### config.mk
export PLATFORM = ihp-sg13g2
export DESIGN_NAME = seg_page_scheduler
export DESIGN_NICKNAME = d
export VERILOG_FILES = /design/src/rtl/seg_page_scheduler.sv
export SDC_FILE = /design/constraint.sdc
export NUM_CORES = 1
export LEC_CHECK = 0
export CAP_MARGIN = 0
export CORE_MARGIN = 25
export CORE_UTILIZATION = 40
export DETAILED_ROUTE_END_ITERATION = 10
export DONT_BUFFER_PORTS = 1
export PLACE_DENSITY = 0.57
export SLEW_MARGIN = 20
export SYNTH_ARGS = -nofsm -noshare
export SYNTH_HDL_FRONTEND = slang
export SYNTH_SLANG_ARGS = --single-unit
export TNS_END_PERCENT = 5
### constraint.sdc
create_clock -name clk -period 2.02 [get_ports clk]
set_clock_uncertainty 0.1 [all_clocks]
set_input_delay 0.202 -clock clk [delete_from_list [all_inputs] [get_ports clk]]
set_output_delay 0.202 -clock clk [all_outputs]
set_load 0.05 [all_outputs]
### src/rtl/seg_page_scheduler.sv
// Picks what the two-digit seven-segment display shows: a BPM page, a mode page, and an alert
// page that preempts them. A serial double-dabble converter turns the binary BPM into BCD.
module seg_page_scheduler #(
    parameter int unsigned DWELL_CYCLES = 24000000,
    parameter int unsigned ALERT_CYCLES = 12000000
) (
    input  logic       clk,
    input  logic       rst,
    input  logic [7:0] bpm,
    input  logic       bpm_valid,
    input  logic [3:0] mode,
    input  logic       hold,
    input  logic       alert_req,
    input  logic [7:0] alert_code,
    output logic       alert_ack,
    output logic [7:0] value,
    output logic [1:0] page,
    output logic       bcd_busy
);
    localparam int unsigned MAX_CYCLES = (DWELL_CYCLES > ALERT_CYCLES) ? DWELL_CYCLES : ALERT_CYCLES;
    localparam int CNT_W = $clog2(MAX_CYCLES);
    localparam logic [CNT_W-1:0] DWELL_LAST = CNT_W'(DWELL_CYCLES - 1);
    localparam logic [CNT_W-1:0] ALERT_LAST = CNT_W'(ALERT_CYCLES - 1);

    typedef enum logic [1:0] {
        SHOW_BPM   = 2'd0,
        SHOW_MODE  = 2'd1,
        SHOW_ALERT = 2'd2
    } state_t;

    state_t           state_q, state_d;
    logic [CNT_W-1:0] cnt_q, cnt_d;
    logic [7:0]       code_q, code_d;
    logic             ack_q, ack_d;
    logic [7:0]       value_q, value_d;
    logic [1:0]       page_q, page_d;

    logic [7:0]       bin_q, bin_d;
    logic [11:0]      work_q, work_d;
    logic [2:0]       iter_q, iter_d;
    logic             busy_q, busy_d;
    logic [7:0]       bcd_reg_q, bcd_reg_d;
    logic             pend_q, pend_d;
    logic [7:0]       pend_val_q, pend_val_d;

    logic [11:0]      work_adj;
    logic [19:0]      dd_next;

    function automatic logic [3:0] add3(input logic [3:0] n);
        return (n >= 4'd5) ? n + 4'd3 : n;
    endfunction

    // Converter: one add-3-then-shift iteration per clock while busy.
    always_comb begin
        // NOTE: every _d gets its hold value first so no path leaves it unassigned (no latch).
        bin_d      = bin_q;
        work_d     = work_q;
        iter_d     = iter_q;
        busy_d     = busy_q;
        bcd_reg_d  = bcd_reg_q;
        pend_d     = pend_q;
        pend_val_d = pend_val_q;
        work_adj   = {add3(work_q[11:8]), add3(work_q[7:4]), add3(work_q[3:0])};
        dd_next    = {work_adj, bin_q} << 1;

        if (busy_q) begin
            work_d = dd_next[19:8];
            bin_d  = dd_next[7:0];
            iter_d = iter_q + 3'd1;
            if (bpm_valid) begin
                pend_d     = 1'b1;
                pend_val_d = bpm;
            end
            if (iter_q == 3'd7) begin
                busy_d    = 1'b0;
                bcd_reg_d = (dd_next[19:16] != 4'd0) ? 8'h99 : dd_next[15:8];
            end
        end else if (bpm_valid || pend_q) begin
            // A fresh strobe in the idle gap supersedes the stored sample.
            bin_d  = bpm_valid ? bpm : pend_val_q;
            work_d = '0;
            iter_d = '0;
            busy_d = 1'b1;
            pend_d = 1'b0;
        end
    end

    always_comb begin
        state_d = state_q;
        cnt_d   = cnt_q;
        code_d  = code_q;
        ack_d   = 1'b0;

        case (state_q)
            SHOW_BPM, SHOW_MODE: begin
                if (alert_req) begin
                    state_d = SHOW_ALERT;
                    cnt_d   = '0;
                    code_d  = alert_code;
                    ack_d   = 1'b1;
                end else if (!hold) begin
                    if (cnt_q == DWELL_LAST) begin
                        state_d = (state_q == SHOW_BPM) ? SHOW_MODE : SHOW_BPM;
                        cnt_d   = '0;
                    end else begin
                        cnt_d = cnt_q + CNT_W'(1);
                    end
                end
            end
            SHOW_ALERT: begin
                if (cnt_q == ALERT_LAST) begin
                    state_d = SHOW_BPM;
                    cnt_d   = '0;
                end else begin
                    cnt_d = cnt_q + CNT_W'(1);
                end
            end
            default: begin
                state_d = SHOW_BPM;
                cnt_d   = '0;
            end
        endcase

        // Display registers follow the page in effect during the current cycle.
        case (state_q)
            SHOW_MODE: begin
                value_d = {4'hC, mode};
                page_d  = 2'd1;
            end
            SHOW_ALERT: begin
                value_d = code_q;
                page_d  = 2'd2;
            end
            default: begin
                value_d = bcd_reg_q;
                page_d  = 2'd0;
            end
        endcase
    end

    always_ff @(posedge clk or posedge rst) begin
        if (rst) begin
            state_q    <= SHOW_BPM;
            cnt_q      <= '0;
            code_q     <= 8'h00;
            ack_q      <= 1'b0;
            value_q    <= 8'h00;
            page_q     <= 2'd0;
            bin_q      <= 8'h00;
            work_q     <= '0;
            iter_q     <= '0;
            busy_q     <= 1'b0;
            bcd_reg_q  <= 8'h00;
            pend_q     <= 1'b0;
            pend_val_q <= 8'h00;
        end else begin
            // NOTE: state updates use non-blocking assignment so every flop samples pre-edge values.
            state_q    <= state_d;
            cnt_q      <= cnt_d;
            code_q     <= code_d;
            ack_q      <= ack_d;
            value_q    <= value_d;
            page_q     <= page_d;
            bin_q      <= bin_d;
            work_q     <= work_d;
            iter_q     <= iter_d;
            busy_q     <= busy_d;
            bcd_reg_q  <= bcd_reg_d;
            pend_q     <= pend_d;
            pend_val_q <= pend_val_d;
        end
    end

    assign alert_ack = ack_q;
    assign value     = value_q;
    assign page      = page_q;
    assign bcd_busy  = busy_q;

endmodule

==> reports/metrics.cfg, run 1 <==
[power]
power_leakage_nw=644
internal_power_mw=3.79
power_density_nw_per_um2=574
vdd_drop_max_mv=6.13
swShare_pct=21.8
p_sw_mw=1.06
pwr-share-comb_pct=14.8
seq_power_share_pct=63.3
p_clk_share_pct=21.9

[setup_path]
arrival_ns=1.67
critical_path_class=flip-flop to flip-flop
critPathCaptureType=flip-flop
reg2reg_depth=6
required_ns=2.14
crit_fanout=4
start_kind=flip-flop

[timing]
period_needed_ns=1.55
relSlewSlack_pct=82.3
layout_worst_path_cycle_share_pct=76.9
tightest_slew_ns=0.445
fmax_ghz=0.644
maxSlewViolCount=0
finalSetupViolations=0
rsz0062_at_grt=false
drv_fanout=1
finalHoldViolations=0
setup_tns_ns=0

[routing]
vias_per_cell=6.45
first_pass_iters=4
drc=0
drtIter0Drc=148
vias=3114
wl_per_cell_um=26.0
antenna_left=0
routed_wl_um=12500

[placed_design]
placed_cell_area_um2=7590
hpwl_um=8810
gp_congestion=0.467
portBuffers=0

[floorplan]
num_io_pins=37
die_area_um2=34900
core_area_um2=18000
start_util_pct=41.5
nWellTaps=0
fp-row-count=35
die_h_um=187
die_x_um=187

[cts]
htree_levels=4
cts_resized=0
numClockSinks=87
cts_max_path_buffers=2
clk_pin_slew_ns=0.04
cts_inserted_buffers=17
cts_tree=built
root_buffer=buf_4
clock_latency_ns=0.34

[hold_path]
hold_path.class=primary input to async pin

[grt]
grt_max_degree=17
overflow=0
grt_pass1_vias=3201
grt_pass1_wl_um=20100
antenna_found_initial=0
track_usage_pct=5.05

[synth]
syn_inst=416
synth_seq_area_share_pct=57.0
synth_seq_cells=87
yosys_warnings=1
syn_avg_cell_area_um2=18.0
syn-cell-area_um2=7480
syn_nets=441
synth_cell_types=27

[cells_and_area]
antennaDiodeCount=0
design_area_um2=8440
fin_util_pct=46.8
nets=501
drive_above_1_share_pct=5.38
area_delta_synth_final_pct=12.8

[run]
drv_cap=0

[outcome]
violations=fanout limit
status=finished, violations left

metal layers:
metal | routed length [um] | track usage [%] | part of all wire, %
Metal2 | 6540 | 12.1 | 52
Metal5 | 0 | 0 | 0
Metal3 | 5820 | 8.48 | 46
Metal4 | 178 | 0 | 1.4
final cells by class:
type / instances / area (um^2)
inverter: 32 / 174
timing repair buffer: 58 / 639
multi-input combinational: 280 / 2920
clock inverter: 9 / 49.0
fill: 1058 / 9600
sequential: 87 / 4260
clock buffer: 17 / 392
final timing paths:
kind	start	endpoint	slack [ns]
worst max-delay path	cnt_q[4]	state_q[0]	0.47
max in group asynchronous	rst	code_q[1]	1.21
worst min register to register	bin_q[6]	bin_q[7]	0.19
worst max register to register	cnt_q[4]	state_q[0]	0.47
min in group clk	hold	cnt_q[17]	0.06
worst min-delay path	rst	bin_q[5]	0.06
worst max-delay path, stage by stage (launching register included):
cell and delay (ns):
dfrbpq_1 0.22, nand4_1 0.28, nor4_2 0.22, nand4_1 0.18, o21ai_1 0.18, nand2_2 0.11
mux2_1 0.15
synth_stat cells, drive strengths merged:
master  count  area share (%)
a21o        5            0.85
a21oi      23             2.8
a22oi      32             4.6
and2        4            0.49
and4        1            0.19
buf        17             1.6
dfrbpq     87              57
inv        32             2.3
mux2       21             5.1
nand2      36             3.6
nand2b      7            0.85
nand3       7            0.85
nand4      10             1.5
nor2       37             3.6
nor2b      16             2.0
nor3       12             1.6
nor4       10             1.9
o21ai      30             3.6
or2         1            0.15
or3         1            0.17
or4         2            0.39
xnor2      15             2.9
xor2       10             1.9
metrics by stage:
step	std cells	total power [mW]	worst slack [ns]	hold slack, ns
3_3_place_gp	431	3.74	0.582	0.184
2_1_floorplan	416	3.60	0.00539	0.168
3_5_place_dp	431	3.77	0.485	0.183
6_report	483	4.85	0.467	0.0555
4_1_cts	481	4.88	0.478	0.0298
5_1_grt	483	5.09	0.302	0.0314
flip-flops by register name (all words and copies together), names as in the netlist:
register	flops
page	2
pend_val_q	8
bin_q	8
code_q	8
iter_q	3
value	8
bcd_busy	1
work_q	12
bcd_reg_q	8
cnt_q	25
alert_ack	1
state_q	2
pend_q	1
power groups by stage:
stage               Clock, mW  Sequential, mW  Combinational, mW
finish                   1.06            3.07              0.716
floorplan                   0            3.05              0.547
global placement            0            3.08              0.661
CTS                      1.09            3.07              0.722
detailed placement          0            3.09              0.678
global route             1.16            3.10              0.824
logic make-up (layout without fill, tap and decap cells):
logic type             after synthesis  count (layout)  share of synthesized area (%)
buffers and inverters               49             116                           3.98
AND/OR/NAND/NOR                    144             144                           17.2
flip-flops                          87              87                           57.0
AO/OA/AOI/OAI                       90              90                           11.9
XOR/XNOR                            25              25                           4.85
multiplexers                        21              21                           5.09
cells in the final DEF, fill, tap and decap left out:
cell type,count
dfrbpq_1,87
inv_1,41
nor2_1,37
buf_1,34
nand2_1,33
a22oi_1,32
o21ai_1,30
dlygate4sd3_1,24
a21oi_1,23
mux2_1,21
buf_8,16
nor2b_1,15
xnor2_1,15
nor3_1,11
nand4_1,10
xor2_1,10
nand3_1,7
nand2b_1,7
nor4_1,7
a21o_1,5
and2_1,4
nor4_2,3
nand2_2,3
or4_1,2
nor2b_2,1
and4_1,1
or2_2,1
nor3_2,1
or3_1,1
buf_4,1
repair_timing:
action,4_1_cts,5_1_grt
hold endpoints to repair,34,0
hold buffers,24,0
setup buffers,0,0
(Power assumes the default switching activity.)
==> inputs of run 2 (changes only) <==
==> constraint.sdc (replaced) <==
create_clock -name clk -period 1.3 [get_ports clk]
set_clock_uncertainty 0.1 [all_clocks]
set_input_delay 0.13 -clock clk [delete_from_list [all_inputs] [get_ports clk]]
set_output_delay 0.13 -clock clk [all_outputs]
set_load 0.05 [all_outputs]
==> run 2 against run 1 <==
Against the previous run:
- the flow finishes with violations (fanout limit, setup timing)
- first-iteration DRC count is 4.7% lower
- power up 57%
- global-route usage grew 0.13 points
==> reports/metrics.cfg, run 2 (synthesized netlist as in run 1, its figures left out) <==
[setup_path]
crit_slowest_cell=or4_1
start_kind=flip-flop
critPathCaptureType=flip-flop
required_ns=1.41
max_stage_delay_ns=0.20
arrival_ns=1.48
crit_fanout=5
path_cells=nand4_1 > buf_2 > buf_1 > nor4_2 > nand2_2 > or4_1 > a21o_1 > o21ai_1
critical_path_class=flip-flop to flip-flop

[floorplan]
start_util_pct=41.5
nWellTaps=0
die_area_um2=34900
core_area_um2=18000
fp-row-count=35
die_x_um=187
num_io_pins=37
die_h_um=187

[run]
drv_cap=0

[routing]
drc=0
wl_metal3_um=6010
vias=3206
wl_per_cell_um=23.8
routed_wl_um=12700
metal4_length_um=183
antenna_left=0
drtIter0Drc=141
wl_metal2_um=6520
first_pass_iters=4
vias_per_cell=6.00

[placed_design]
portBuffers=0
hpwl_um=9500
dpl_worst_slack_ns=-0.0661
gp_congestion=0.473

[grt]
track_usage_pct=5.19
antenna_found_initial=0
grt_pass1_wl_um=20600
grt_pass1_vias=3381
overflow=0
grt_max_degree=19

[outcome]
status=finished, violations left
violations=fanout limit, setup timing

[cells_and_area]
antennaDiodeCount=0
regMostFlops=cnt_q
fin_util_pct=49.3
nets=552
reg_top3=cnt_q x25, work_q x12
final_common_cell=dfrbpq_1
final_cell_mix=dfrbpq_1, buf_1, inv_1, nor2_1, nand2_1
drive_above_1_share_pct=7.30
area_delta_synth_final_pct=18.7
largest_reg_flops=25

[timing]
relSlewSlack_pct=86.1
maxSlewViolCount=0
finalSetupViolations=10
fmax_ghz=0.726
drv_fanout=1
finalHoldViolations=0
period_needed_ns=1.38
tightest_slew_ns=0.348
layout_setup_ws_ns=-0.0771
layout_worst_path_cycle_share_pct=106
rsz0062_at_grt=true

[hold_path]
hold_path.class=primary input to flip-flop

[cts]
clk_pin_slew_ns=0.04
numClockSinks=87
cts_tree=built
clock_latency_ns=0.34
cts_max_path_buffers=2
root_buffer=buf_4
htree_levels=4
cts_inserted_buffers=17

[power]
power_density_nw_per_um2=857
power_leakage_nw=621
vdd_drop_max_mv=12.0

[run 2: cell types whose count changed in the layout (fill, tap and decap cells not counted), sizes merged]
cell,before,now
dlygate4sd3,24,25
buf,51,101
[run 2: metal layers]
metal / global-route usage [%] / part of all wire [%] / up-vias
Metal2: 12.2 / 51 / 1433
Metal1: - / - / 1740
Metal5: 0 / 0 / -
Metal4: 0 / 1.4 / 0
Metal3: 8.87 / 47 / 33
[run 2: critical path, delay by kind of cell (launching register included)]
| family | cells | cell delay (ns) |
|---|---|---|
| AND/OR/NAND/NOR | 4 | 0.63 |
| buffers and inverters | 2 | 0.19 |
| flip-flops | 1 | 0.18 |
| AO/OA/AOI/OAI | 2 | 0.16 |
[run 2: stage by stage]
stage | instance area, um^2 | instances | TNS (ns) | total power, mW | hold slack (ns)
floorplan | 7480 | 416 | -0.0238 | 5.58 | 0.155
global placement | 7970 | 479 | -0.284 | 5.89 | 0.161
detailed placement | 7990 | 481 | -0.383 | 5.95 | 0.161
CTS | 8830 | 532 | -0.366 | 7.66 | 0.0134
global route | 8880 | 534 | -1.99 | 7.98 | 0.0273
finish | 8880 | 534 | -0.422 | 7.62 | 0.0269
[run 2: final timing paths]
check,start,to,depth (start not counted),slack [ns]
min in group asynchronous,rst,cnt_q[11],2,0.27
max reg2reg,cnt_q[5],cnt_q[21],8,-0.08
min reg2reg,bin_q[6],bin_q[7],2,0.19
max,cnt_q[5],cnt_q[21],8,-0.08
max in group asynchronous,rst,bcd_reg_q[5],5,0.25
min,alert_req,code_q[3],3,0.03
[run 2: what timing repair did]
action | CTS | global route
hold buffers | 25 | 0
pin swaps | 2 | 6
endpoints found under the setup margin | 10 | 24
setup buffers | 0 | 0
endpoints found under the hold margin | 39 | 0
resized for setup | 0 | 7
[run 2: power breakdown]
group,internal [mW],switching [mW]
Combinational,0.573,0.656
Clock,0.949,0.707
Sequential,4.41,0.317
[run 2: area by class of cell]
cell class	instances	area, um^2
Clock inverter	9	49.0
Inverter	32	176
Sequential cell	87	4260
Fill cell	1027	9150
Clock buffer	17	392
Multi-Input combinational cell	280	2950
Timing Repair Buffer	109	1050
==> inputs of run 3 (changes only) <==
--- a/config.mk
+++ b/config.mk
@@ -7,10 +7,10 @@
 export LEC_CHECK = 0
 export CAP_MARGIN = 0
 export CORE_MARGIN = 25
-export CORE_UTILIZATION = 40
+export CORE_UTILIZATION = 49
 export DETAILED_ROUTE_END_ITERATION = 10
 export DONT_BUFFER_PORTS = 1
-export PLACE_DENSITY = 0.57
+export PLACE_DENSITY = 0.68
 export SLEW_MARGIN = 20
 export SYNTH_ARGS = -nofsm -noshare
 export SYNTH_HDL_FRONTEND = slang
==> run 3 against run 2 <==
Against the previous run:
- the flow still finishes with violations (fanout limit, setup timing)
- combinational power is essentially flat
- sequential share of layout area grew 0.38 points
- global-route usage grew 0.75 points
- power shrank 0.26%
- clock power is essentially flat
- setup slack lost 0.0072 ns
- register-to-register slack is essentially flat
- via count grew 2.2%
- non-clock buffer count shrank 10
- core utilization grew 10 points
- critical endpoint is now cnt_q[19]
- largest cell class unchanged
- largest power group unchanged
==> reports/metrics.cfg, run 3 (synthesized netlist as in run 1, its figures left out) <==
[outcome]
status=finished, violations left
violations=fanout limit, setup timing

[routing]
wl_per_cell_um=24.9
drtIter0Drc=185
vias_per_cell=6.25
first_pass_iters=4
vias=3275
routed_wl_um=13100
drc=0
antenna_left=0

[floorplan]
num_io_pins=37
nWellTaps=0
die_x_um=174
die_h_um=174
fp-row-count=32
core_area_um2=14900
start_util_pct=50.3
die_area_um2=30100

[hold_path]
hold_path.class=primary input to flip-flop

[cells_and_area]
area_delta_synth_final_pct=17.9
drive_above_1_share_pct=8.59
final_common_cell=dfrbpq_1
nets=542
final_cell_mix=dfrbpq_1, buf_1, inv_1, nor2_1, nand2_1
antennaDiodeCount=0
reg_top3=cnt_q x25, work_q x12
regMostFlops=cnt_q
largest_reg_flops=25

[setup_path]
start_kind=flip-flop
arrival_ns=1.50
max_stage_delay_ns=0.20
required_ns=1.42
worst-r2r-setup-slack_ns=-0.08
critPathCaptureType=flip-flop
crit_family=simple AND/OR/NAND/NOR gates
critical_path_class=flip-flop to flip-flop
path_cells=nand4_1 > buf_4 > nor4_2 > nand4_1 > o21ai_1 > nor2b_2 > nor2_1
crit_slowest_cell=nor2b_2
crit_fanout=5
crit_buf_inv=1
worst_path_most_repeated_cell=nand4_1

[run]
drv_cap=0

[cts]
cts_setup_buffers=0
numClockSinks=87
cts_tree=built
root_buffer=buf_4
clock_latency_ns=0.34
cts_inserted_buffers=17
clk_pin_slew_ns=0.04
htree_levels=4
cts_max_path_buffers=2

[timing]
tightest_slew_ns=0.348
fin_hold_ws_ns=0.0975
relSlewSlack_pct=86.1
maxSlewViolCount=0
layout_setup_ws_ns=-0.0843
finalSetupViolations=9
fmax_ghz=0.722
rsz0062_at_grt=true
layout_worst_path_cycle_share_pct=106
drv_fanout=1
finalHoldViolations=0
period_needed_ns=1.38

[grt]
overflow=0
grt_pass1_wl_um=21000
grt_max_degree=18
track_usage_pct=5.93
antenna_found_initial=0
grt_pass1_vias=3311

[placed_design]
hpwl_um=9280
portBuffers=0
gp_congestion=0.478

[power]
fin_total_pwr_mw=7.60
power_leakage_nw=426
vdd_drop_max_mv=6.72
power_density_nw_per_um2=861

run 3: timing repair:
| action | 4_1_cts | 5_1_grt |
|---|---|---|
| setup endpoints to repair | 11 | 22 |
| hold buffers | 25 | 0 |
| pin swaps | 0 | 8 |
| endpoints found under the hold margin | 48 | 0 |
| gates resized for setup | 2 | 5 |
run 3: through the flow:
step           cell area [um^2]  util (%)     TNS, ns  worst slack (ns)  instances
2_1_floorplan              7480         -     -0.0238           -0.0176        416
3_3_place_gp               7920      53.3  -0.0000279        -0.0000279        471
3_5_place_dp               7920      53.3      -0.372           -0.0638        471
4_1_cts                    8790      59.1      -0.502           -0.0768        522
5_1_grt                    8820      59.4       -2.23            -0.186        524
6_report                   8820      59.4      -0.557           -0.0843        524
run 3: final timing paths:
path,end,startpoint,depth (start not counted)
max reg2reg,cnt_q[19],cnt_q[3],7
min in group asynchronous,bcd_reg_q[4],rst,2
min reg2reg,bin_q[7],bin_q[6],2
min,pend_val_q[0],bpm_valid,2
max,cnt_q[19],cnt_q[3],7
max in group asynchronous,cnt_q[11],rst,4
run 3: metal layers:
layer	global-route usage (%)	vias to the layer above	routed length, um
Metal1	-	1717	-
Metal3	8.89	58	5550
Metal4	0	0	221
Metal2	15.6	1500	7280
Metal5	0	-	0
run 3: worst register-to-register path: stages (launching register included):
cell and delay [ns]:
dfrbpq_1 0.19, nand4_1 0.12, buf_4 0.11, nor4_2 0.15, nand4_1 0.16, o21ai_1 0.17, nor2b_2 0.20, nor2_1 0.07
run 3: layout make-up:
cell class / instances / area (um^2)
inverter: 32 / 176
sequential: 87 / 4270
clock buffer: 17 / 392
fill: 792 / 6040
clock inverter: 9 / 49.0
multi-input combinational: 280 / 2950
timing repair buffer: 99 / 987
run 3: power breakdown:
group	switching, mW	internal [mW]
sequential	0.321	4.42
combinational	0.659	0.568
clock	0.681	0.948
